**config.mk**
```make
export PLATFORM = ihp-sg13g2
export DESIGN_NAME = mult_arbiter
export DESIGN_NICKNAME = d
export VERILOG_FILES = /design/src/rtl/mult_arbiter.sv
export SDC_FILE = /design/constraint.sdc
export NUM_CORES = 1
export LEC_CHECK = 0
export ABC_AREA = 1
export BUFFER_PORTS_ARGS = -buffer_cell sg13g2_buf_2
export CORE_ASPECT_RATIO = 1.25
export CORE_MARGIN = 22
export CORE_UTILIZATION = 50
export CTS_CLUSTER_DIAMETER = 200
export DETAILED_ROUTE_END_ITERATION = 16
export GPL_TIMING_DRIVEN = 0
export PLACE_DENSITY = 0.76
export SYNTH_ARGS = -nofsm -noshare
export SYNTH_HDL_FRONTEND = slang
export SYNTH_SLANG_ARGS = --single-unit
```
**constraint.sdc**
```tcl
create_clock -name clk -period 2.9 [get_ports clk]
set_input_delay 0.58 -clock clk [delete_from_list [all_inputs] [get_ports clk]]
set_output_delay 0.58 -clock clk [all_outputs]
set_load 0.05 [all_outputs]
```
**src/rtl/mult_arbiter.sv**
```systemverilog
// -----------------------------------------------------------------------------
// mult_arbiter
//   Shares one pipelined 4x4 unsigned multiplier among NREQ requesters.
//   A round-robin arbiter grants at most one requester per cycle and steers
//   its operands into the multiplier. A tag pipeline carries the winner's ID
//   so that each product comes back with a one-hot response strobe.
//
//   Handshake (req/gnt): a requester raises req and holds req plus its operand
//   nibbles stable until it sees gnt high in the same cycle. gnt is the
//   acceptance: after that edge the requester may drop or change req. There is
//   no response back-pressure; rsp_valid fires exactly LAT cycles after gnt
//   and must be taken by the consumer on that cycle.
//
// Ports
//   clk        in   system clock, rising edge
//   reset      in   asynchronous, active-low reset
//   enable     in   grants allowed when high; in-flight ops always complete
//   req        in   [NREQ]    per-requester request, level-sensitive
//   a_in       in   [4*NREQ]  operand A, requester i at [4i+3:4i]
//   b_in       in   [4*NREQ]  operand B, same packing
//   gnt        out  [NREQ]    one-hot grant, combinational
//   rsp_valid  out  [NREQ]    one-hot result strobe, from registered tags
//   rsp_p      out  [8]       product, straight from the multiplier
//   busy       out            any tag in the pipeline valid
//   issue_cnt  out  [CNTW]    total grants issued, wraps
// -----------------------------------------------------------------------------

// -----------------------------------------------------------------------------
// multiplier
//   Pipelined 4x4 unsigned multiplier with LAT register stages between the
//   operand inputs and p_o. All stages clear on reset so p_o reads 0.
// Ports
//   clk    in   clock
//   reset  in   asynchronous, active-low reset
//   a_i    in   [4] operand A
//   b_i    in   [4] operand B
//   p_o    out  [8] product, LAT cycles after the operands
// -----------------------------------------------------------------------------
module multiplier #(
    parameter int LAT = 2
) (
    input  logic       clk,
    input  logic       reset,
    input  logic [3:0] a_i,
    input  logic [3:0] b_i,
    output logic [7:0] p_o
);

    logic [7:0] p_q [LAT];

    always_ff @(posedge clk or negedge reset) begin
        if (!reset) begin
            for (int k = 0; k < LAT; k++) p_q[k] <= '0;
        end else begin
            p_q[0] <= {4'b0000, a_i} * {4'b0000, b_i};
            for (int k = 1; k < LAT; k++) p_q[k] <= p_q[k-1];
        end
    end

    assign p_o = p_q[LAT-1];

endmodule

module mult_arbiter #(
    parameter int NREQ = 4,
    parameter int LAT  = 2,
    parameter int CNTW = 16
) (
    input  logic              clk,
    input  logic              reset,
    input  logic              enable,
    input  logic [NREQ-1:0]   req,
    input  logic [4*NREQ-1:0] a_in,
    input  logic [4*NREQ-1:0] b_in,
    output logic [NREQ-1:0]   gnt,
    output logic [NREQ-1:0]   rsp_valid,
    output logic [7:0]        rsp_p,
    output logic              busy,
    output logic [CNTW-1:0]   issue_cnt
);

    localparam int PTRW = (NREQ > 1) ? $clog2(NREQ) : 1;
    localparam int IDXW = PTRW + 1;

    logic [PTRW-1:0] ptr_q, ptr_d;
    logic [CNTW-1:0] issue_cnt_q, issue_cnt_d;
    logic            tag_v_q  [LAT];
    logic [PTRW-1:0] tag_id_q [LAT];

    logic [IDXW-1:0] scan_idx;
    logic [PTRW-1:0] win;
    logic            found;
    logic            grant;
    logic [3:0]      a_mux, b_mux;

    // Round-robin scan: first asserted req at or above ptr, wrapping.
    always_comb begin
        scan_idx = '0;
        win      = '0;
        found    = 1'b0;
        for (int k = 0; k < NREQ; k++) begin
            scan_idx = {1'b0, ptr_q} + IDXW'(k);
            if (scan_idx >= IDXW'(NREQ)) scan_idx = scan_idx - IDXW'(NREQ);
            if (!found && req[scan_idx[PTRW-1:0]]) begin
                found = 1'b1;
                win   = scan_idx[PTRW-1:0];
            end
        end
    end

    // Gating with reset keeps gnt at 0 while the block is held in reset, so
    // no requester believes it was accepted by a pipeline that is clearing.
    assign grant = found & enable & reset;

    always_comb begin
        gnt   = '0;
        a_mux = '0;
        b_mux = '0;
        if (grant) gnt[win] = 1'b1;
        for (int i = 0; i < NREQ; i++) begin
            if (grant && (win == PTRW'(i))) begin
                a_mux = a_in[4*i +: 4];
                b_mux = b_in[4*i +: 4];
            end
        end
    end

    always_comb begin
        ptr_d       = ptr_q;
        issue_cnt_d = issue_cnt_q;
        if (grant) begin
            ptr_d       = (win == PTRW'(NREQ-1)) ? '0 : win + PTRW'(1);
            issue_cnt_d = issue_cnt_q + CNTW'(1);
        end
    end

    always_ff @(posedge clk or negedge reset) begin
        if (!reset) begin
            ptr_q       <= '0;
            issue_cnt_q <= '0;
            for (int k = 0; k < LAT; k++) begin
                tag_v_q[k]  <= 1'b0;
                tag_id_q[k] <= '0;
            end
        end else begin
            ptr_q       <= ptr_d;
            issue_cnt_q <= issue_cnt_d;
            tag_v_q[0]  <= grant;
            tag_id_q[0] <= win;
            for (int k = 1; k < LAT; k++) begin
                tag_v_q[k]  <= tag_v_q[k-1];
                tag_id_q[k] <= tag_id_q[k-1];
            end
        end
    end

    // The last tag stage lines up with the multiplier output register.
    always_comb begin
        rsp_valid = '0;
        if (tag_v_q[LAT-1]) rsp_valid[tag_id_q[LAT-1]] = 1'b1;
    end

    always_comb begin
        busy = 1'b0;
        for (int k = 0; k < LAT; k++) busy = busy | tag_v_q[k];
    end

    assign issue_cnt = issue_cnt_q;

    multiplier #(.LAT(LAT)) u_mult (
        .clk   (clk),
        .reset (reset),
        .a_i   (a_mux),
        .b_i   (b_mux),
        .p_o   (rsp_p)
    );

endmodule

```
==> results of run 1 <==
[logic make-up (layout without fill, tap and decap cells)]
group / Yosys count / after routing / synth area share
xor gates and xnor gates: 28 / 28 / 0.0890
AOI/OAI and AO/OA: 16 / 16 / 0.0381
and+or+nand+nor: 186 / 186 / 0.358
DFF: 40 / 40 / 0.429
buffers and inverters: 54 / 146 / 0.0859
[worst max path at each step]
stage / cells past startpoint / startpoint / slack [ps] / to
after floorplan: 26 / req[3] / 340 / u_mult.p_q[14]
after global placement: 24 / reset / -130 / u_mult.p_q[14]
after detailed placement: 27 / reset / -310 / u_mult.p_q[14]
after CTS: 27 / reset / 50 / u_mult.p_q[14]
after global routing: 27 / ptr_q[0] / 3 / u_mult.p_q[14]
final: 28 / ptr_q[0] / 260 / u_mult.p_q[14]
[cell usage in the layout (no fill, tap or decap)]
cell       n
buf_2     76
nand2_1   54
dfrbpq_1  40
inv_1     36
nor2_1    33
nand2_2   24
nand3_1   21
xnor2_1   18
nor2b_1   15
buf_1     15
nor2_2    13
buf_4     12
nor3_1    11
xor2_1    10
inv_2      5
a21oi_1    5
a21oi_2    4
nand4_1    4
a22oi_1    4
o21ai_1    3
nor2b_2    2
nand2b_2   2
nand3b_1   2
nand2b_1   2
and2_1     2
buf_16     1
inv_8      1
and3_1     1
[repair_timing]
action / CTS / global route
resized for setup: 1 / 4
endpoints found under the setup margin: 3 / 8
gates cloned: 0 / 0
setup buffers: 2 / 2
pin swaps: 1 / 2
hold endpoints to repair: 0 / 0
[area by class of cell]
| class | instances | share of cell area |
|---|---|---|
| Inverter | 42 | 0.0460 |
| Multi-Input combinational cell | 230 | 0.407 |
| Sequential cell | 40 | 0.360 |
| Buffer | 12 | 0.0260 |
| Clock buffer | 9 | 0.0240 |
| Timing Repair Buffer | 83 | 0.137 |
[registers in the layout, indices dropped and copies added, names as in the netlist]
signal      count
issue_cnt      16
tag_v_q         2
u_mult.p_q      8
ptr_q           2
tag_id_q        4
u_mult.p_o      8
[power breakdown]
group	internal (mW)	switching (mW)
combinational	0.304	0.560
clock	0.113	0.108
sequential	0.934	0.0467
[per-stage QoR]
| step | setup WS [ps] | std cells | area (um^2) | hold slack [ps] |
|---|---|---|---|---|
| 6_report | 264 | 416 | 5440 | 192 |
| 5_1_grt | 3.28 | 416 | 5440 | 196 |
| 4_1_cts | 53.0 | 415 | 5420 | 194 |
| 3_5_place_dp | -307 | 404 | 5270 | 184 |
| 3_3_place_gp | -127 | 395 | 5210 | 184 |
| 2_1_floorplan | 339 | 324 | 4570 | 184 |
[metal layers]
layer	vias to the layer above	track usage	share of wire
Metal5	-	0	0
Metal4	0	0	0.025
Metal3	43	0.0882	0.44
Metal2	882	0.152	0.54
Metal1	1213	-	-
==> summary.txt, run 1 <==
Outcome
  – Run status: finished, final reports clean

Synth
  – Ranking of synthesized cells by area: dfrbpq_1 43%, nand2_1 8.6%, nand2_2 5.7%, xnor2_1 5.7%, nor2_1 5.2%
  – Most frequent cell after synthesis: nand2_1
  – Avg Cell Area, Syn: 14.1 um^2
  – Main synth FF type: dfrbpq_1
  – Mapped Area: 4570 um^2
  – Most common library cells after synthesis: 54 x nand2_1, 40 x dfrbpq_1, 36 x inv_1, 33 x nor2_1, 24 x nand2_2
  – Yosys warning count: 1
  – Post-synth top area share: 0.429
  – Synth Instances: 324
  – Mapped Nets: 363
  – Yosys reg bits: 40
  – Largest area contributor in the netlist: dfrbpq_1
  – Post-synthesis sequential area ratio: 0.429
  – Synth cell types: 28

Floorplan
  – Die ar.: 19500 um^2
  – Tap cells: 0
  – I/O pin cnt: 72
  – Core Area: 8990 um^2
  – Row cnt: 28
  – Die Wd: 129 um
  – Die Ht: 151 um
  – Starting Density: 0.508

Worst setup path
  – Crit-path max cell delay: 220 ps
  – Worst EP required: 3000 ps
  – R2R cell count: 28
  – CP top delay family: simple AND/OR/NAND/NOR gates
  – Slowest cell on crit path: dfrbpq_1
  – Most used cell, CP: nand2_2
  – R2R Setup Slk: 260 ps
  – Kind of critical path: reg2reg
  – Worst setup EP type: register
  – RR Endpoint: u_mult.p_q[14]
  – FF-to-FF Start: ptr_q[0]
  – Startpoint Class: register
  – Worst-path fanout max: 8
  – Critical path buffers and inverters: 7
  – CP arrival: 2740 ps

Drt
  – DRC viols: 0
  – Vias: 2138
  – Routed Wire Length: 8180 um
  – Routed length on Metal3: 3560 um
  – DRT iter0 DRCs: 99
  – Number of iterations in the first detailed-routing pass: 4
  – Vias per cell: 5.14
  – Post-DRT Antenna Nets: 0
  – Metal4 routed WL: 206 um
  – WL Metal2: 4410 um
  – Wirelength per Cell: 19.7 um

Global routing
  – GR Util All Layers: 0.0580
  – Largest net degree at the start of global routing: 9
  – Total grt overflow: 0
  – Initial antenna violation count: 0
  – First-pass GRT wire length: 12500 um
  – Vias in the first global route: 2146

Min path
  – Min-delay worst type: reg2reg
  – Worst Hold Endpoint: u_mult.p_o[1]
  – Hold depth: 0
  – Hold Path Origin: u_mult.p_q[9]

Clock network
  – H-tree depth: 3
  – CTS tree: done
  – Clock tree buffer depth: 2
  – Clock-pin slew on the worst setup and hold paths: 40 ps
  – Clock Root Buffer: buf_4
  – # hold bufs at CTS: 0
  – Number of buffers created by CTS: 9
  – CTS sink cnt: 40
  – Worst skew pair latency: 220 ps

STA
  – Max_slew headroom: 0.914
  – Final setup TNS: 0 ps
  – Fmax: 0.379 GHz
  – Final setup viols: 0
  – Period utilization: 0.909
  – Max Slew Vio Count: 0
  – Tightest Pin Transition: 216 ps
  – Minimum clock period: 2640 ps
  – Final Hold Viols: 0
  – Pins over their fanout limit: 0
  – RSZ-0062 raised after global routing: false
  – Final Skew: 2.68 ps

Layout
  – Nets@finish: 457
  – Fillers: 513
  – Share of cells above drive strength 1: 0.337
  – Area taken by multi-input logic gates: 2210 um^2
  – Number of inserted diodes: 0
  – Reg area: 1960 um^2
  – Area Growth Syn to Fin: 19.2%
  – Final core occ: 0.605

Place
  – Dpl hpwl: 6910 um
  – RePlAce Congestion: 0.579
  – IO Port Bufs: 71

Power and ir drop
  – Pwr/cell area: 379 nW/um^2
  – Static leakage power: 248 nW
  – Final total power: 2.06 mW
  – VDD IR max: 3.58 mV

Flow run
  – Max_cap viols: 0
Note: power is estimated with default switching activity, not from simulation.
==> run 2, diff against run 1 <==
BUFFER_PORTS_ARGS = -buffer_cell sg13g2_buf_4   (was -buffer_cell sg13g2_buf_2)
CORE_ASPECT_RATIO = 1.2   (was 1.25)
==> summary.txt, run 2 (synthesis gave the netlist of run 1 again) <==
Global routing
  – Vias in the first global route: 2304
  – Total grt overflow: 0
  – First-pass GRT wire length: 14300 um
  – Initial antenna violation count: 0
  – GR Util All Layers: 0.0646
  – Largest net degree at the start of global routing: 9

STA
  – Max Slew Vio Count: 0
  – Final setup viols: 0
  – Tightest Pin Transition: 213 ps
  – Minimum clock period: 2640 ps
  – Pins over their fanout limit: 0
  – Fmax: 0.379 GHz
  – Final Skew: 4.12 ps
  – RSZ-0062 raised after global routing: false
  – Period utilization: 0.910
  – Final setup TNS: 0 ps
  – Final Hold Viols: 0
  – Max_slew headroom: 0.915

Power and ir drop
  – Pwr/cell area: 363 nW/um^2
  – Clock power frac: 0.104
  – VDD IR max: 2.74 mV
  – P_int: 1.41 mW
  – Sw Ratio: 0.341
  – Combinational power share: 0.434
  – Switching power: 0.727 mW
  – Static leakage power: 227 nW
  – Final total power: 2.13 mW
  – Seq pwr share: 0.461

Min path
  – Worst Hold Endpoint: u_mult.p_o[1]
  – Hold depth: 0
  – Hold Path Origin: u_mult.p_q[9]
  – Min-delay worst type: reg2reg

Worst setup path
  – R2R cell count: 29
  – CP arrival: 2740 ps
  – FF-to-FF Start: ptr_q[0]
  – Startpoint Class: primary input
  – Critical path buffers and inverters: 10
  – Worst EP required: 3000 ps
  – Most used cell, CP: nand2_2
  – CP top delay family: simple AND/OR/NAND/NOR gates
  – WP depth: 27
  – Slowest cell on crit path: buf_2
  – Worst-path fanout max: 8
  – RR Endpoint: u_mult.p_q[14]
  – Crit-path max cell delay: 170 ps
  – Kind of critical path: in2reg
  – Worst setup EP type: register
  – R2R Setup Slk: 290 ps

Floorplan
  – Core Area: 8870 um^2
  – Die Ht: 149 um
  – Row cnt: 27
  – I/O pin cnt: 72
  – Tap cells: 0
  – Die ar.: 19500 um^2
  – Die Wd: 131 um
  – Starting Density: 0.515

Clock network
  – # hold bufs at CTS: 0
  – Number of buffers created by CTS: 9
  – CTS sink cnt: 40
  – Clock-pin slew on the worst setup and hold paths: 40 ps
  – Worst skew pair latency: 220 ps
  – Clock tree buffer depth: 2
  – CTS tree: done
  – Clock Root Buffer: buf_4
  – H-tree depth: 3

Drt
  – Routed Wire Length: 8750 um
  – Wirelength per Cell: 20.9 um
  – Vias per cell: 5.25
  – Post-DRT Antenna Nets: 0
  – Vias: 2196
  – DRT iter0 DRCs: 106
  – DRC viols: 0
  – Number of iterations in the first detailed-routing pass: 4

Layout
  – Final Cell Area: 5870 um^2
  – Most common cell after layout, fill and taps aside: buf_4
  – Number of inserted diodes: 0
  – Commonest non-fill, non-tap cells in the layout: 85 x buf_4, 54 x nand2_1, 40 x dfrbpq_1
  – Share of cells above drive strength 1: 0.340
  – Nets@finish: 459
  – Max reg flops: 16
  – Area Growth Syn to Fin: 28.6%

Place
  – Dpl hpwl: 7290 um
  – RePlAce Congestion: 0.598
  – IO Port Bufs: 71
  – Placed Area: 5660 um^2

Flow run
  – Max_cap viols: 0

Outcome
  – Run status: finished, final reports clean
[run 2: cell types whose count changed in the layout (fill, tap and decap cells not counted)]
cell	delta
buf_2	-72
buf_8	+1
buf_4	+73
[run 2: per-layer routing]
| layer | up-vias | wire (um) | GRT usage |
|---|---|---|---|
| Metal1 | 1218 | - | - |
| Metal2 | 951 | 4550 | 0.157 |
| Metal3 | 27 | 4070 | 0.108 |
| Metal4 | 0 | 132 | 0 |
| Metal5 | - | 0 | 0 |
[run 2: per-stage QoR]
stage	utilization	setup WS, ps	instances	hold slack [ps]
2_1_floorplan	-	339	324	184
3_3_place_gp	0.631	75.8	395	184
3_5_place_dp	0.638	-348	404	184
4_1_cts	0.656	69.9	415	191
5_1_grt	0.662	29.8	418	192
6_report	0.662	262	418	192
[run 2: power groups by stage]
stage / clock [mW] / sequential [mW] / combinational, mW
global route: 0.250 / 0.995 / 1.02
finish: 0.223 / 0.984 / 0.927
CTS: 0.231 / 0.985 / 0.916
global placement: 0 / 0.990 / 0.881
floorplan: 0 / 1.04 / 0.592
detailed placement: 0 / 0.994 / 0.910
[run 2: timing repair]
action | 4_1_cts | 5_1_grt
endpoints found under the setup margin | 4 | 8
setup buffers | 2 | 3
pin swaps | 1 | 3
gates cloned | 0 | 0
resized for setup | 3 | 6
[run 2: how the worst max path moves through the flow]
stage / start / to / slack [ps]
after floorplan: req[3] / u_mult.p_q[14] / 340
after global placement: reset / u_mult.p_q[14] / 80
after detailed placement: reset / u_mult.p_q[14] / -350
after CTS: ptr_q[0] / u_mult.p_q[15] / 70
after global routing: ptr_q[0] / u_mult.p_q[15] / 30
final: reset / u_mult.p_q[14] / 260
[run 2: cell type report]
cell class | instances | area [um^2]
inverter | 42 | 250
buffer | 12 | 142
multi-input combinational | 230 | 2210
sequential | 40 | 1960
clock buffer | 9 | 131
timing repair buffer | 85 | 1180
fill | 471 | 3000
==> run 3, diff against run 2 <==
clock period = 2.7 ns   (was 2.9 ns; I/O delays follow)
==> summary.txt, run 3 (synthesis gave the netlist of run 1 again) <==
Outcome
  – Run status: finished, final reports clean

Drt
  – Wirelength per Cell: 20.8 um
  – Routed length on Metal3: 4080 um
  – Vias: 2258
  – Post-DRT Antenna Nets: 0
  – Metal4 routed WL: 184 um
  – Vias per cell: 5.24
  – Number of iterations in the first detailed-routing pass: 4
  – WL Metal2: 4690 um
  – DRC viols: 0
  – DRT iter0 DRCs: 155
  – Routed Wire Length: 8960 um

Power and ir drop
  – Clock power frac: 0.101
  – Switching power: 0.808 mW
  – Seq pwr share: 0.448
  – Static leakage power: 219 nW
  – VDD IR max: 3.83 mV
  – P_int: 1.56 mW
  – Combinational power share: 0.451
  – Sw Ratio: 0.342
  – Pwr/cell area: 392 nW/um^2

Layout
  – Area taken by multi-input logic gates: 2230 um^2
  – Fillers: 470
  – Most common cell after layout, fill and taps aside: buf_4
  – Reg area: 1960 um^2
  – Final core occ: 0.679
  – Nets@finish: 472
  – Number of inserted diodes: 0
  – Max reg flops: 16
  – Share of cells above drive strength 1: 0.343
  – Final Cell Area: 6020 um^2
  – Area Growth Syn to Fin: 32.0%
  – Commonest non-fill, non-tap cells in the layout: 84 x buf_4, 50 x nand2_1, 39 x dfrbpq_1

STA
  – Hold_ws: 192 ps
  – Period utilization: 0.919
  – Fmax: 0.403 GHz
  – Max Slew Vio Count: 0
  – Minimum clock period: 2480 ps
  – Final setup viols: 0
  – Final Skew: 4.83 ps
  – Pins over their fanout limit: 0
  – Tightest Pin Transition: 213 ps
  – Final Hold Viols: 0
  – Final setup TNS: 0 ps
  – Max_slew headroom: 0.915

Global routing
  – GR Util All Layers: 0.0646
  – First-pass GRT wire length: 14300 um
  – Initial antenna violation count: 0
  – Largest net degree at the start of global routing: 9
  – Total grt overflow: 0
  – Vias in the first global route: 2303

Place
  – Dpl hpwl: 7290 um
  – RePlAce Congestion: 0.598
  – Placed Area: 5660 um^2
  – IO Port Bufs: 71

Worst setup path
  – Worst setup EP type: register
  – Kind of critical path: reg2reg
  – Crit-path max cell delay: 210 ps
  – Slowest cell on crit path: dfrbpq_2
  – Worst EP required: 2800 ps
  – Most used cell, CP: nand2_2
  – Startpoint Class: register
  – CP arrival: 2580 ps
  – Worst-path fanout max: 8

Clock network
  – CTS sink cnt: 40
  – Clock tree buffer depth: 2
  – Worst skew pair latency: 220 ps
  – Clock-pin slew on the worst setup and hold paths: 40 ps
  – CTS tree: done
  – # hold bufs at CTS: 0
  – Number of buffers created by CTS: 9
  – H-tree depth: 3
  – Clock Root Buffer: buf_4

Floorplan
  – Core Area: 8870 um^2
  – Die Ht: 149 um
  – Tap cells: 0
  – Starting Density: 0.515
  – Die ar.: 19500 um^2
  – Die Wd: 131 um
  – Row cnt: 27
  – I/O pin cnt: 72

Flow run
  – Max_cap viols: 0

Min path
  – Min-delay worst type: reg2reg
run 3: changes by cell type in the layout (fill, tap and decap cells not counted), sizes merged:
cell and change:
buf +13
run 3: what timing repair did:
action | in CTS | in global routing
setup buffers | 2 | 16
endpoints found under the setup margin | 8 | 8
resized for setup | 6 | 14
pin swaps | 1 | 15
run 3: final timing paths:
kind | from | endpoint | slack, ps | cells past startpoint
max | ptr_q[0] | u_mult.p_q[14] | 220 | 28
max reg2reg | ptr_q[0] | u_mult.p_q[14] | 220 | 28
max in group asynchronous | reset | u_mult.p_q[8] | 1670 | 3
min in group asynchronous | reset | issue_cnt[7] | 600 | 2
min reg2reg | u_mult.p_q[9] | u_mult.p_o[1] | 190 | 0
min | u_mult.p_q[9] | u_mult.p_o[1] | 190 | 0
run 3: final cells by class:
class	instances	area share
multi-input combinational	230	0.370
sequential	40	0.326
timing repair buffer	98	0.217
inverter	42	0.0416
buffer	12	0.0235
clock buffer	9	0.0217
run 3: layer usage:
layer	share of wire	global-route usage	vias up
Metal1	-	-	1245
Metal2	0.52	0.157	969
Metal3	0.46	0.108	44
Metal4	0.021	0	0
Metal5	0	0	-
run 3: power groups by stage:
stage                     logic, mW  clock network [mW]  registers, mW
final                          1.07               0.239           1.06
after CTS                     0.986               0.248           1.06
after detailed placement      0.977                   0           1.07
after floorplan               0.636                   0           1.12
after global routing           1.16               0.268           1.07
after global placement        0.947                   0           1.06
run 3: metrics by stage:
stage	cells	power, mW	setup WS, ps
2_1_floorplan	324	1.75	179
3_3_place_gp	395	2.01	-84.2
3_5_place_dp	404	2.04	-508
4_1_cts	415	2.29	14.0
5_1_grt	431	2.50	-22.9
6_report	431	2.36	218
run 3: worst max-delay path, delay by kind of cell, from the launching register on:
kind,cells,cell delay [ps]
buffers and inverters,11,740
AOI/OAI and AO/OA,2,250
xor gates and xnor gates,1,90
DFF,1,210
and+or+nand+nor,14,1050
